--- config.mk ---
export PLATFORM = asap7
export DESIGN_NAME = button_event_queue
export DESIGN_NICKNAME = d
export VERILOG_FILES = /design/src/rtl/btn_io_pkg.sv /design/src/rtl/btn_debounce.sv /design/src/rtl/button_event_queue.sv
export SDC_FILE = /design/constraint.sdc
export NUM_CORES = 1
export LEC_CHECK = 0
export ABC_AREA = 1
export BUFFER_PORTS_ARGS = -buffer_cell BUFx2_ASAP7_75t_R
export CORE_MARGIN = 1.2
export CORE_UTILIZATION = 54
export CORNER = BC
export DETAILED_ROUTE_END_ITERATION = 8
export PLACE_DENSITY = 0.79
export SYNTH_ARGS = -nofsm -noshare
export SYNTH_HDL_FRONTEND = slang
export SYNTH_SLANG_ARGS = --single-unit
--- constraint.sdc ---
# times in ps, capacitances in fF
create_clock -name clock -period 220 [get_ports clock]
set_clock_uncertainty 15 [all_clocks]
set_input_delay 44 -clock clock [delete_from_list [all_inputs] [get_ports clock]]
set_output_delay 44 -clock clock [all_outputs]
set_load 2 [all_outputs]
--- src/rtl/btn_io_pkg.sv ---
// Shared constants for the push-button event port: button indices,
// event-word field positions, MMIO addresses and the drain priority picker.
package btn_io_pkg;

    localparam int NUM_BTN = 4;

    // Button bit positions inside btn_raw and inside an event entry
    localparam int BTN_U = 3;
    localparam int BTN_L = 2;
    localparam int BTN_D = 1;
    localparam int BTN_R = 0;

    // Field positions inside the q_io event word
    localparam int VALID_BIT = 8;
    localparam int CNT_LSB   = 9;
    localparam int CNT_W     = 4;
    localparam int OVF_BIT   = 15;

    // dmem word addresses of the MMIO ports that share the q_dmem mux
    localparam logic [31:0] IO_SW  = 32'd4096;
    localparam logic [31:0] IO_LED = 32'd4097;
    localparam logic [31:0] IO_BTN = 32'd4098;

    // One-hot pick of the highest-priority request, order U > L > D > R
    function automatic logic [3:0] pick_highest(input logic [3:0] req);
        logic [3:0] sel;
        sel = '0;
        if (req[BTN_U])      sel[BTN_U] = 1'b1;
        else if (req[BTN_L]) sel[BTN_L] = 1'b1;
        else if (req[BTN_D]) sel[BTN_D] = 1'b1;
        else if (req[BTN_R]) sel[BTN_R] = 1'b1;
        return sel;
    endfunction

endpackage

--- src/rtl/btn_debounce.sv ---
// One push-button: 2-flop synchroniser, hold-time debounce and a one-cycle
// rise pulse when the accepted level goes 0->1.
// Optional build macro: AUTOREPEAT_EN adds a hold-to-repeat pulse generator.
module btn_debounce
    import btn_io_pkg::*;
#(
    parameter int DEBOUNCE_CYCLES = 400000
`ifdef AUTOREPEAT_EN
    , parameter int REPEAT_DELAY  = 20000000
    , parameter int REPEAT_PERIOD = 6000000
`endif
) (
    input  logic clock,
    input  logic reset,
    input  logic raw_i,
    output logic stable_o,
    output logic rise_o
);

    localparam logic [19:0] CNT_LAST = 20'(DEBOUNCE_CYCLES - 1);

    logic        sync0_q, sync1_q;
    logic        stable_q, stable_d;
    logic [19:0] cnt_q, cnt_d;
    logic        rise_q, rise_d;

    // Two-stage synchroniser for the asynchronous button level
    always_ff @(posedge clock) begin
        if (reset) begin
            sync0_q <= 1'b0;
            sync1_q <= 1'b0;
        end else begin
            sync0_q <= raw_i;
            sync1_q <= sync0_q;
        end
    end

    // Accept a new level only after it has differed from the stable one for
    // DEBOUNCE_CYCLES consecutive cycles; any agreement restarts the count
    always_comb begin
        cnt_d    = cnt_q;
        stable_d = stable_q;
        if (sync1_q == stable_q) begin
            cnt_d = '0;
        end else if (cnt_q == CNT_LAST) begin
            cnt_d    = '0;
            stable_d = sync1_q;
        end else begin
            cnt_d = cnt_q + 20'd1;
        end
    end

`ifdef AUTOREPEAT_EN
    logic [31:0] rep_cnt_q, rep_cnt_d;
    logic        rep_first_q, rep_first_d;
    logic        rep_fire;

    // While held, fire once after REPEAT_DELAY and then every REPEAT_PERIOD
    always_comb begin
        rep_cnt_d   = rep_cnt_q;
        rep_first_d = rep_first_q;
        rep_fire    = 1'b0;
        if (!stable_q) begin
            rep_cnt_d   = '0;
            rep_first_d = 1'b0;
        end else if (!rep_first_q && rep_cnt_q == 32'(REPEAT_DELAY - 1)) begin
            rep_cnt_d   = '0;
            rep_first_d = 1'b1;
            rep_fire    = 1'b1;
        end else if (rep_first_q && rep_cnt_q == 32'(REPEAT_PERIOD - 1)) begin
            rep_cnt_d = '0;
            rep_fire  = 1'b1;
        end else begin
            rep_cnt_d = rep_cnt_q + 32'd1;
        end
        rise_d = (stable_d & ~stable_q) | rep_fire;
    end

    // Repeat counter state
    always_ff @(posedge clock) begin
        if (reset) begin
            rep_cnt_q   <= '0;
            rep_first_q <= 1'b0;
        end else begin
            rep_cnt_q   <= rep_cnt_d;
            rep_first_q <= rep_first_d;
        end
    end
`else
    // Press pulse: accepted level goes 0->1 (releases produce nothing)
    always_comb begin
        rise_d = stable_d & ~stable_q;
    end
`endif

    // Debounce counter, accepted level and registered rise pulse
    always_ff @(posedge clock) begin
        if (reset) begin
            cnt_q    <= '0;
            stable_q <= 1'b0;
            rise_q   <= 1'b0;
        end else begin
            cnt_q    <= cnt_d;
            stable_q <= stable_d;
            rise_q   <= rise_d;
        end
    end

    assign stable_o = stable_q;
    assign rise_o   = rise_q;

endmodule

--- src/rtl/button_event_queue.sv ---
// Push-button MMIO port: four debounced buttons feed per-button pending bits,
// drained one per cycle (U > L > D > R) into a small event FIFO that the
// processor pops by loading from IO_ADDR.
// Optional build macro: AUTOREPEAT_EN (hold-to-repeat press events).
module button_event_queue
    import btn_io_pkg::*;
#(
    parameter int          DEBOUNCE_CYCLES = 400000,
    parameter int          FIFO_DEPTH      = 4,
    parameter logic [31:0] IO_ADDR         = IO_BTN
`ifdef AUTOREPEAT_EN
    , parameter int        REPEAT_DELAY    = 20000000
    , parameter int        REPEAT_PERIOD   = 6000000
`endif
) (
    input  logic        clock,
    input  logic        reset,
    input  logic [3:0]  btn_raw,
    input  logic [31:0] mem_addr,
    input  logic        wren,
    output logic        io_hit,
    output logic [31:0] q_io,
    output logic        irq_pending
);

    localparam int AW = $clog2(FIFO_DEPTH);
    localparam int CW = AW + 1;

    logic [3:0] btn_stable;
    logic [3:0] btn_rise;
    logic [3:0] press;

    logic [3:0]    mem_q [FIFO_DEPTH];
    logic [AW-1:0] rd_ptr_q, rd_ptr_d;
    logic [AW-1:0] wr_ptr_q, wr_ptr_d;
    logic [CW-1:0] count_q, count_d;
    logic          ovf_q, ovf_d;
    logic          io_hit_q;
    logic          irq_q, irq_d;
    logic [3:0]    pending_q, pending_d;

    logic       fifo_empty, fifo_full;
    logic       pop_edge, pop, push, drop;
    logic [3:0] push_sel;

    for (genvar g = 0; g < NUM_BTN; g++) begin : g_btn
        btn_debounce #(
            .DEBOUNCE_CYCLES(DEBOUNCE_CYCLES)
`ifdef AUTOREPEAT_EN
            , .REPEAT_DELAY(REPEAT_DELAY)
            , .REPEAT_PERIOD(REPEAT_PERIOD)
`endif
        ) u_debounce (
            .clock    (clock),
            .reset    (reset),
            .raw_i    (btn_raw[g]),
            .stable_o (btn_stable[g]),
            .rise_o   (btn_rise[g])
        );
    end

    // Read handshake: the load "offers" when io_hit is high; the head word is
    // presented combinationally on q_io and is consumed (popped) exactly once,
    // at the clock edge ending the first io_hit cycle, however long the
    // processor stalls with io_hit held high. An empty FIFO offers valid=0 and
    // the pop is ignored.
    always_comb begin
        io_hit     = (mem_addr == IO_ADDR) && !wren;
        pop_edge   = io_hit && !io_hit_q;
        fifo_empty = (count_q == '0);
        fifo_full  = (count_q == CW'(FIFO_DEPTH));
        pop        = pop_edge && !fifo_empty;
        // A rise only counts while the accepted level is high
        press      = btn_rise & btn_stable;
        push_sel   = pick_highest(pending_q);
        push       = (|pending_q) && (!fifo_full || pop);
        drop       = (|pending_q) && fifo_full && !pop;
        pending_d  = (pending_q & ~push_sel) | press;
        rd_ptr_d   = pop  ? rd_ptr_q + AW'(1) : rd_ptr_q;
        wr_ptr_d   = push ? wr_ptr_q + AW'(1) : wr_ptr_q;
        unique case ({push, pop})
            2'b10:   count_d = count_q + CW'(1);
            2'b01:   count_d = count_q - CW'(1);
            default: count_d = count_q;
        endcase
        ovf_d = ovf_q;
        if (drop)          ovf_d = 1'b1;
        else if (pop_edge) ovf_d = 1'b0;
        irq_d = (count_d != '0);
    end

    // Event word: head entry, valid, pre-pop count and sticky overflow
    always_comb begin
        q_io = '0;
        if (!fifo_empty) q_io[3:0] = mem_q[rd_ptr_q];
        q_io[VALID_BIT]            = !fifo_empty;
        q_io[CNT_LSB +: CNT_W]     = CNT_W'(count_q);
        q_io[OVF_BIT]              = ovf_q;
    end

    // FIFO control state, pending bits and registered interrupt
    always_ff @(posedge clock) begin
        if (reset) begin
            rd_ptr_q  <= '0;
            wr_ptr_q  <= '0;
            count_q   <= '0;
            ovf_q     <= 1'b0;
            io_hit_q  <= 1'b0;
            irq_q     <= 1'b0;
            pending_q <= '0;
        end else begin
            rd_ptr_q  <= rd_ptr_d;
            wr_ptr_q  <= wr_ptr_d;
            count_q   <= count_d;
            ovf_q     <= ovf_d;
            io_hit_q  <= io_hit;
            irq_q     <= irq_d;
            pending_q <= pending_d;
        end
    end

    // Event storage; contents are masked by count so they need no reset
    always_ff @(posedge clock) begin
        if (push) mem_q[wr_ptr_q] <= push_sel;
    end

    assign irq_pending = irq_q;

endmodule

Yosys cells after proc, flatten, opt, wreduce, memory -nomap -nowiden:

Memories as Yosys holds them, arrays and structs flattened. A register that Yosys moved wholly into a read port is not among the register bits.
Index checks and enable logic that the tools add are counted.

* input port bits: 39
* bits in registers: 110
* memories: 1
* ROM bits: 0
* output and inout bits: 34
* memory bits (writable): 16
* bits in latches: 0

Memory list
* mem_q: depth 4, bits a word 4, rd ports 1, clocked after Yosys merged registers in 1, write ports 1, line button_event_queue.sv:33 `logic [3:0] mem_q [FIFO_DEPTH];`

* div/mod/pow operators: 0
* reduce and logical (&&, ||, !) cells: 20
* eq/ne operators: 12
* magnitude comparators: 0
* multiplexer cells: 23
* bitwise gates (word level): 12
* add/subtract/negate cells: 8
* multipliers: 0
* shift operators: 0

Operator list (number)
* 20-bit by 1-bit adder with 20-bit output, second input constant: 4
* 20-bit by 19-bit == test with 1-bit output, second input constant: 4
* 32-bit by 13-bit == test with 1-bit output, second input constant: 1
* 1-bit 2-to-1 mux: 17
* 3-bit OR reduction: 4
* 4-bit bitwise AND: 2
* 1-bit logical AND: 6
* 2-bit 2-to-1 mux: 3
* 3-bit one-hot mux with 2 select lines: 1
* 1-bit logical NOT: 5
* 2-bit by 1-bit adder with 2-bit output, second input constant: 2
* 1-bit bitwise AND: 4
* 1-bit == test: 4
* 4-bit 2-to-1 mux: 1
* 1-bit NOT: 4
* 4-bit NOT: 1
* 4-bit OR: 1
* 4-bit OR reduction: 1
* 3-bit by 1-bit adder with 3-bit output, second input constant: 1
* 3-bit == test, second input constant: 1
* 3-bit logical NOT: 1
* 3-bit 2-to-1 mux: 1
* 3-bit nonzero test: 1
* 3-bit by 1-bit subtractor with 3-bit output, second input constant: 1
* other kinds (4): 4

Longest topological paths before layout:

Gate-level depths: netlist of the first run.

* word-level depth: 9
* depth in mapped cells: 13
* mapped depth without buffers: 13

By module:

Synthesis of the first run repeated with hierarchy kept, for this count alone.

* cells, all modules: 885
* area total of the unflattened synthesis: 111.275 µm²

Modules (own cells, without submodules)
* btn_debounce: instances 4, cells an instance 153, area an instance 19.712 µm²
* button_event_queue: instances 1, cells an instance 273, area an instance 32.426 µm²

Worst setup path after synthesis of the first run:

OpenSTA, ideal clock, no wires.

* path kind: flip-flop to flip-flop
* from: register g_btn[0].u_debounce.cnt_q[0]
* to: register g_btn[0].u_debounce.cnt_q[18]
* path slack: -30.3 ps
* required time: 189.7 ps
* stages on the path, launching flop included: 13
* arrival: 220.0 ps
* cells stage by stage: DFFHQNx1 NOR2x2 NAND2x2 NOR2x2 NAND2x2 NOR2x2 AND3x4 NAND2x2 NOR2x2 NAND2x2 NOR2x2 NAND2x1 AND3x2

* cells in the longest elaborated chain, start to end: 2
* elaborated cells between the ends (all ways): 3
* those cells by class: add/sub (1); eq/ne (1); reduce/logical (1)

Ends and longest elaborated chain
* start: declaration: line btn_debounce.sv:24 `logic [19:0] cnt_q, cnt_d;`
* start signal: assignment: line btn_debounce.sv:103 `cnt_q <= cnt_d;`
* branches (longest 2 deep; another with 20-bit by 1-bit adder with 20-bit output)

Parallel ways; which one is timed is not known.
A chain may end at the register's enable or synchronous reset.

==> metrics.txt, run 1 <==
Placed Cells=935; critical path's largest stage delay=41 ps; hold crit path type=in -> reg; Clock Latency Late Sink=61 ps; Tot GR Track Use=0.0788; Worst VDD drop=6.81 mV; H-tree depth=4; Post-Layout Cell Count=1006; Crit. End Element=output pin; cells on worst reg2reg path=13; Reg power frac=0.410; Sw Ratio=0.198; NumNets Final=938; CP max FO=5; Clk pin slew, worst setup/hold paths=11 ps; RR Endpoint=g_btn[3].u_debounce.cnt_q[16]; Worst-Margin Slew=55.5 ps; Pint=0.00173 W; r2r startpoint=g_btn[3].u_debounce.cnt_q[0]; Cell variety after synth=30; Setup WS post-layout=-19.3 ps; worst endpoint data arrival time=180 ps; M3 WL=786 um; TritonCTS Sinks=128; Net Sw Power=0.000427 W; Critical-path top delay cell=DFFHQNx1; combined area of the multi-input logic cells=48.3 um2; min Tclk post-route=239 ps; share of cells above drive strength 1=0.344; Sequential Area=37.3 um2; final cycle utilization of the critical path=1.09; CTS Buf Count=17; GP Congestion=0.546; diode count=0; Setup violations, final=27; sequential area share after synthesis=0.409; RSZ-0062 raised after global routing=true; Final Max Slew Viols=0; violations in the final reports=negative setup slack; GRT Residual Overflow=0; CTS tree=done; FMAX=4180 MHz; Syn. warnings=1; top_reg_cell synth=DFFHQNx1; Synth area leader=DFFHQNx1; initial DRC count=82; DR DRC count=0; Syn Area/Cell=0.123 um2; Hold Crit Endpoint=g_btn[0].u_debounce.sync0_q; largest net degree at the start of global routing=21; Total Wirelength=1510 um; # IOs=73; # fillers=797; r2r setup slk=-13 ps; core box area=164 um2; Detail Route Antenna Nets=0; clk buf depth=2; clk root buf=BUFx4; post-synth top area share=0.409; relative slew slack=0.827; leakage power total=79.9 nW; TNS Setup=-195 ps; most frequent cells in the layout=DFFHQNx1, INVx1, BUFx3; Hold Fails Final Rpt=0; I/O Buffers=49; Die Wd=15.4 um; hold wc startpoint=btn_raw[0]; Syn-to-layout area delta=25.8%; Syn Inst Count=741; drt wl/cell=1.50 um; fin util=0.698; commonest non-fill, non-tap cell in the layout=DFFHQNx1; Clock Power Share=0.557; FF+latch count, synth=128; WL M4=87 um; crit-path cells=BUFx3 -> AO21x1 -> AO21x1 -> AOI21x1 -> BUFx3; routed length on M2=588 um; Hold Path Depth=4; dpl hpwl=1120 um; initial cell density of the core=0.555; vias=6180; Post-Syn Area=91.3 um2; CP Launch Type=flop; first-pass GRT wire length=2590 um; Pwr Density=18800 nW/um2; ranking of synthesized cells by area=DFFHQNx1, NOR2x1, NAND2x1; vias in the first global route=6138; Rows=47; worst path required time=161 ps; outcome=finished with violations; Die H=15.4 um; Die Area=237 um2; Post-synth ARST share=0; drt first pass iters=4; Gate power share=0.032; Via density=6.14; Setup CP Type=reg -> out; # Max-Cap Violations=0
power by group through the flow:
| stage | logic (W) | clock network [W] | registers [W] |
|---|---|---|---|
| floorplan | 0.0000448 | 0 | 0.000911 |
| global placement | 0.0000627 | 0 | 0.000911 |
| detailed placement | 0.0000637 | 0 | 0.000911 |
| CTS | 0.0000678 | 0.00121 | 0.000884 |
| global route | 0.0000729 | 0.00124 | 0.000883 |
| finish | 0.0000693 | 0.00120 | 0.000884 |
flip-flops by register name, indices dropped and copies added, names as in the netlist, named ones only:
register,count
rd_ptr_q,2
count_q,3
io_hit_q,1
g_btn.u_debounce.sync1_q,4
wr_ptr_q,2
ovf_q,1
mem_q,16
g_btn.u_debounce.cnt_q,80
g_btn.u_debounce.stable_o,4
g_btn.u_debounce.rise_o,4
g_btn.u_debounce.sync0_q,4
irq_pending,1
pending_q,4
worst max-delay path, delay by kind of cell (launching register included):
kind	cells	cell delay [ps]
buffers and inverters	2	35
DFF	1	41
AOI/OAI and AO/OA	3	42
worst max path at each step:
| stage | start | endpoint | slack (ps) | cells past startpoint |
|---|---|---|---|---|
| detailed placement | mem_addr[25] | mem_q[3][1] | -28 | 11 |
| CTS | flop | q_io[2] | -20 | 5 |
| global route | flop | q_io[1] | -27 | 5 |
| floorplan | g_btn[0].u_debounce.cnt_q[0] | g_btn[0].u_debounce.cnt_q[18] | -30 | 12 |
| global placement | mem_addr[25] | mem_q[3][2] | -23 | 11 |
| finish | flop | q_io[3] | -19 | 5 |
Yosys cell counts (6+ instances only):
master    instances
NAND2x1          74
NOR2x1           96
NAND2x2          13
OA21x2           16
AND2x2           29
AO21x1           46
AND5x1            8
AOI21x1          25
NOR2x2           16
OAI21x1          22
AND4x1            6
INVx1           108
AND3x1           70
DFFHQNx1        128
BUFx2            41
OR4x1             9
NAND3x1          11
cell families (layout without fill, tap and decap cells):
logic type	count (synthesis)	after routing	synth area share
other	1	23	0.000479
XOR/XNOR	4	4	0.00703
AND/OR/NAND/NOR	345	345	0.370
AO/OA/AOI/OAI	113	113	0.129
buffers and inverters	150	299	0.0851
flip-flops	128	128	0.409
stage by stage:
step	power, W	hold slack [ps]	area, um2	setup slack, ps
floorplan	0.000956	17.7	93.7	-30.0
global placement	0.000974	17.9	103	-23.3
detailed placement	0.000975	18.0	103	-27.6
CTS	0.00216	1.57	113	-20.2
global route	0.00219	1.68	115	-26.8
finish	0.00215	4.45	115	-19.3
per-layer routing:
metal / up-vias / part of all wire / track usage
M1: 2636 / - / -
M2: 3301 / 0.39 / 0.166
M3: 201 / 0.52 / 0.168
M4: 42 / 0.058 / 0.0266
M5: 0 / 0.029 / 0.0210
M6: 0 / 0 / 0
M7: - / 0 / 0
area by class of cell:
cell class,count,area share
Multi-Input combinational cell,462,0.420
Sequential cell,128,0.325
Timing Repair Buffer,158,0.121
Clock buffer,26,0.0533
Inverter,109,0.0430
Tap cell,94,0.0239
Tie cell,23,0.00876
Clock inverter,6,0.00470
timing repair:
| item | CTS | global route |
|---|---|---|
| endpoints found under the setup margin | 33 | 58 |
| setup buffers | 17 | 13 |
| hold buffers | 9 | 0 |
| pin swaps | 32 | 29 |
| gates cloned | 0 | 1 |
| resized for setup | 13 | 19 |
| hold endpoints to repair | 8 | 0 |
Power figures use the tool's default switching activity.
==> run 2, diff against run 1 <==
--- a/config.mk
+++ b/config.mk
@@ -5,13 +5,12 @@
 export SDC_FILE = /design/constraint.sdc
 export NUM_CORES = 1
 export LEC_CHECK = 0
-export ABC_AREA = 1
 export BUFFER_PORTS_ARGS = -buffer_cell BUFx2_ASAP7_75t_R
 export CORE_MARGIN = 1.2
-export CORE_UTILIZATION = 54
+export CORE_UTILIZATION = 53
 export CORNER = BC
 export DETAILED_ROUTE_END_ITERATION = 8
-export PLACE_DENSITY = 0.79
+export PLACE_DENSITY = 0.78
 export SYNTH_ARGS = -nofsm -noshare
 export SYNTH_HDL_FRONTEND = slang
 export SYNTH_SLANG_ARGS = --single-unit
==> run 2 against run 1 <==
The flow still finishes with violations (negative setup slack). Register-to-register slack lost 33 ps. Synthesized area fell by 11%. Power shrank 7.7%. Combinational power rose by 2%. Synthesized cell count is 18% lower. Die area down 7.8%. Hold slack got worse by 1.7 ps.
==> metrics.txt, run 2 <==
Final Max Slew Viols=0; top_reg_cell synth=DFFHQNx1; Largest regs=g_btn.u_debounce.cnt_q: 80 flops, mem_q: 16 flops; worst path required time=256 ps; Worst-Margin Slew=63.7 ps; Cell variety after synth=30; leakage power total=81.8 nW; relative slew slack=0.801; drt wl/cell=1.58 um; commonest non-fill, non-tap cell in the layout=BUFx3; diode count=0; outcome=finished with violations; Syn Area/Cell=0.134 um2; Crit path top cell by count=OR5x1; Setup WS post-layout=-45.7 ps; CTS Buf Count=17; Rows=45; Post-Syn Area=81.3 um2; dpl hpwl=1040 um; Reg power frac=0.451; # Max-Cap Violations=0; DR DRC count=0; TNS Setup=-691 ps; simple-gate share of the synthesized area=0.351; H-tree depth=4; I/O Buffers=49; first-pass GRT wire length=2360 um; adder-cell area share of the yosys netlist=0; xor/xnor cell area share of the yosys netlist=0.0493; Pint=0.00159 W; Critical-path top delay cell=OR5x2; # fillers=677; worst endpoint data arrival time=302 ps; Net Sw Power=0.000401 W; GRT Residual Overflow=0; worst slack at placement=-51.7 ps; RR Endpoint=g_btn[3].u_debounce.cnt_q[18]; M3 WL=745 um; list of most frequent post-synthesis cells=DFFHQNx1, NAND2x1, AND3x1, INVx1, BUFx2; Fin Hold WS=2.75 ps; Synth area leader=DFFHQNx1; Critical path origin=g_btn[3].u_debounce.cnt_q[3]; Worst VDD drop=7.42 mV; max FFs per register=80; r2r setup slk=-46 ps; Clock Latency Late Sink=61 ps; Crit. End Element=flop; RSZ-0062 raised after global routing=true; CTS tree=done; largest family of logic cells by synthesized area=simple AND/OR/NAND/NOR gates; fin util=0.710; Post-Place Cell Area=95.2 um2; r2r startpoint=g_btn[3].u_debounce.cnt_q[3]; Sw Ratio=0.202; hold crit path type=in -> reg; clk root buf=BUFx4; routed length on M2=524 um; compound-gate portion of the synthesized area=0.0801; share of cells above drive strength 1=0.450; initial cell density of the core=0.544; Post-synth ARST share=0; cells on worst reg2reg path=8; Syn. warnings=1; critical path's largest stage delay=40 ps; Pwr Density=18700 nW/um2; Clk pin slew, worst setup/hold paths=11 ps; WL M4=83 um; Hold Fails Final Rpt=0; GP Congestion=0.567; sequential area share after synthesis=0.459; Via density=6.36; FMAX=3760 MHz; Setup CP Type=reg -> reg; # IOs=73; Setup violations, final=53; largest net degree at the start of global routing=17; vias in the first global route=5685; Gate power share=0.036; Detail Route Antenna Nets=0; drt first pass iters=4; initial DRC count=97; vias=5746; Die Area=219 um2; FF+latch count, synth=128; Die Wd=14.8 um; Die H=14.8 um; CP max FO=3; Clock Power Share=0.513; Total Wirelength=1430 um; CP Launch Type=flop; Tot GR Track Use=0.0818; top-count cell post-synth=DFFHQNx1; post-synth top area share=0.459; Finished Cell Area=106 um2; most frequent cells in the layout=BUFx3, DFFHQNx1, AND3x1; crit-path cells=OR5x1 -> OR5x2 -> OR5x1 -> OR3x2 -> BUFx3 -> OR2x4 -> NAND2x1 -> AND3x1; Setup crit end=g_btn[3].u_debounce.cnt_q[18]; TritonCTS Sinks=128; core box area=150 um2; Syn-to-layout area delta=30.5%; final cycle utilization of the critical path=1.21; Largest Register=g_btn.u_debounce.cnt_q; ranking of synthesized cells by area=DFFHQNx1, NAND2x1, AND3x1; clk buf depth=2; NumNets Final=841; violations in the final reports=negative setup slack; Syn Inst Count=606; min Tclk post-route=266 ps
run 2: cell types whose count changed after synthesis, sizes merged, moves of 13 or more:
cell,change
INV,-64
OR3,+36
OR2,+25
OA211,+13
XOR2,+13
AO21,-38
AOI21,-25
NOR2,-92
run 2: routing by layer:
| layer | part of all wire | vias to the layer above | track usage |
|---|---|---|---|
| M1 | - | 2403 | - |
| M5 | 0.053 | 0 | 0.0303 |
| M2 | 0.37 | 3043 | 0.164 |
| M3 | 0.52 | 223 | 0.175 |
| M4 | 0.058 | 77 | 0.0265 |
| M7 | 0 | - | 0 |
| M6 | 0 | 0 | 0 |
run 2: cell families after synthesis:
kind of cell           count (synthesis)
other                                  1
flip-flops                           128
buffers and inverters                 85
XOR/XNOR                              25
AND/OR/NAND/NOR                      309
AO/OA/AOI/OAI                         58
run 2: how the worst min path moves through the flow:
| stage | startpoint | end | slack, ps | cells after the start |
|---|---|---|---|---|
| 2_1_floorplan | g_btn[0].u_debounce.sync0_q | g_btn[0].u_debounce.sync1_q | 18 | 1 |
| 3_3_place_gp | g_btn[1].u_debounce.sync0_q | g_btn[1].u_debounce.sync1_q | 18 | 1 |
| 3_5_place_dp | g_btn[0].u_debounce.sync0_q | g_btn[0].u_debounce.sync1_q | 18 | 1 |
| 4_1_cts | mem_addr[4] | io_hit_q | 1 | 4 |
| 5_1_grt | btn_raw[1] | g_btn[1].u_debounce.sync0_q | 0.9 | 4 |
| 6_report | mem_addr[4] | io_hit_q | 3 | 4 |
run 2: final cells by class:
| cell class | count | area [um2] | area share |
|---|---|---|---|
| tap | 90 | 2.62 | 0.0247 |
| tie | 23 | 1.01 | 0.00948 |
| timing repair buffer | 193 | 17.0 | 0.160 |
| clock inverter | 6 | 0.467 | 0.00439 |
| multi-input combinational | 394 | 40.6 | 0.382 |
| inverter | 45 | 2.00 | 0.0188 |
| sequential | 128 | 37.4 | 0.352 |
| clock buffer | 25 | 5.09 | 0.0479 |
run 2: per-stage QoR:
step                power, W  std cells
floorplan           0.000973        628
global placement    0.000983        828
detailed placement  0.000984        828
CTS                  0.00199        897
global route         0.00203        904
finish               0.00199        904
run 2: power groups by stage:
stage / logic [W] / registers (W) / clock network, W
finish: 0.0000708 / 0.000897 / 0.00102
global route: 0.0000737 / 0.000896 / 0.00106
CTS: 0.0000684 / 0.000897 / 0.00103
detailed placement: 0.0000621 / 0.000922 / 0
global placement: 0.0000610 / 0.000922 / 0
floorplan: 0.0000509 / 0.000922 / 0
run 2: timing repair:
action                                  CTS  global route
gates cloned                              3             1
setup buffers                            26             9
resized for setup                        33            21
pin swaps                                36            28
hold buffers                             10             0
endpoints found under the hold margin    10             0
endpoints found under the setup margin   60            80
run 2: critical path, delay by kind of cell, from the launching register on:
family	cells	cell delay (ps)
simple gates	7	187
buf+inv	1	15
flops	1	38
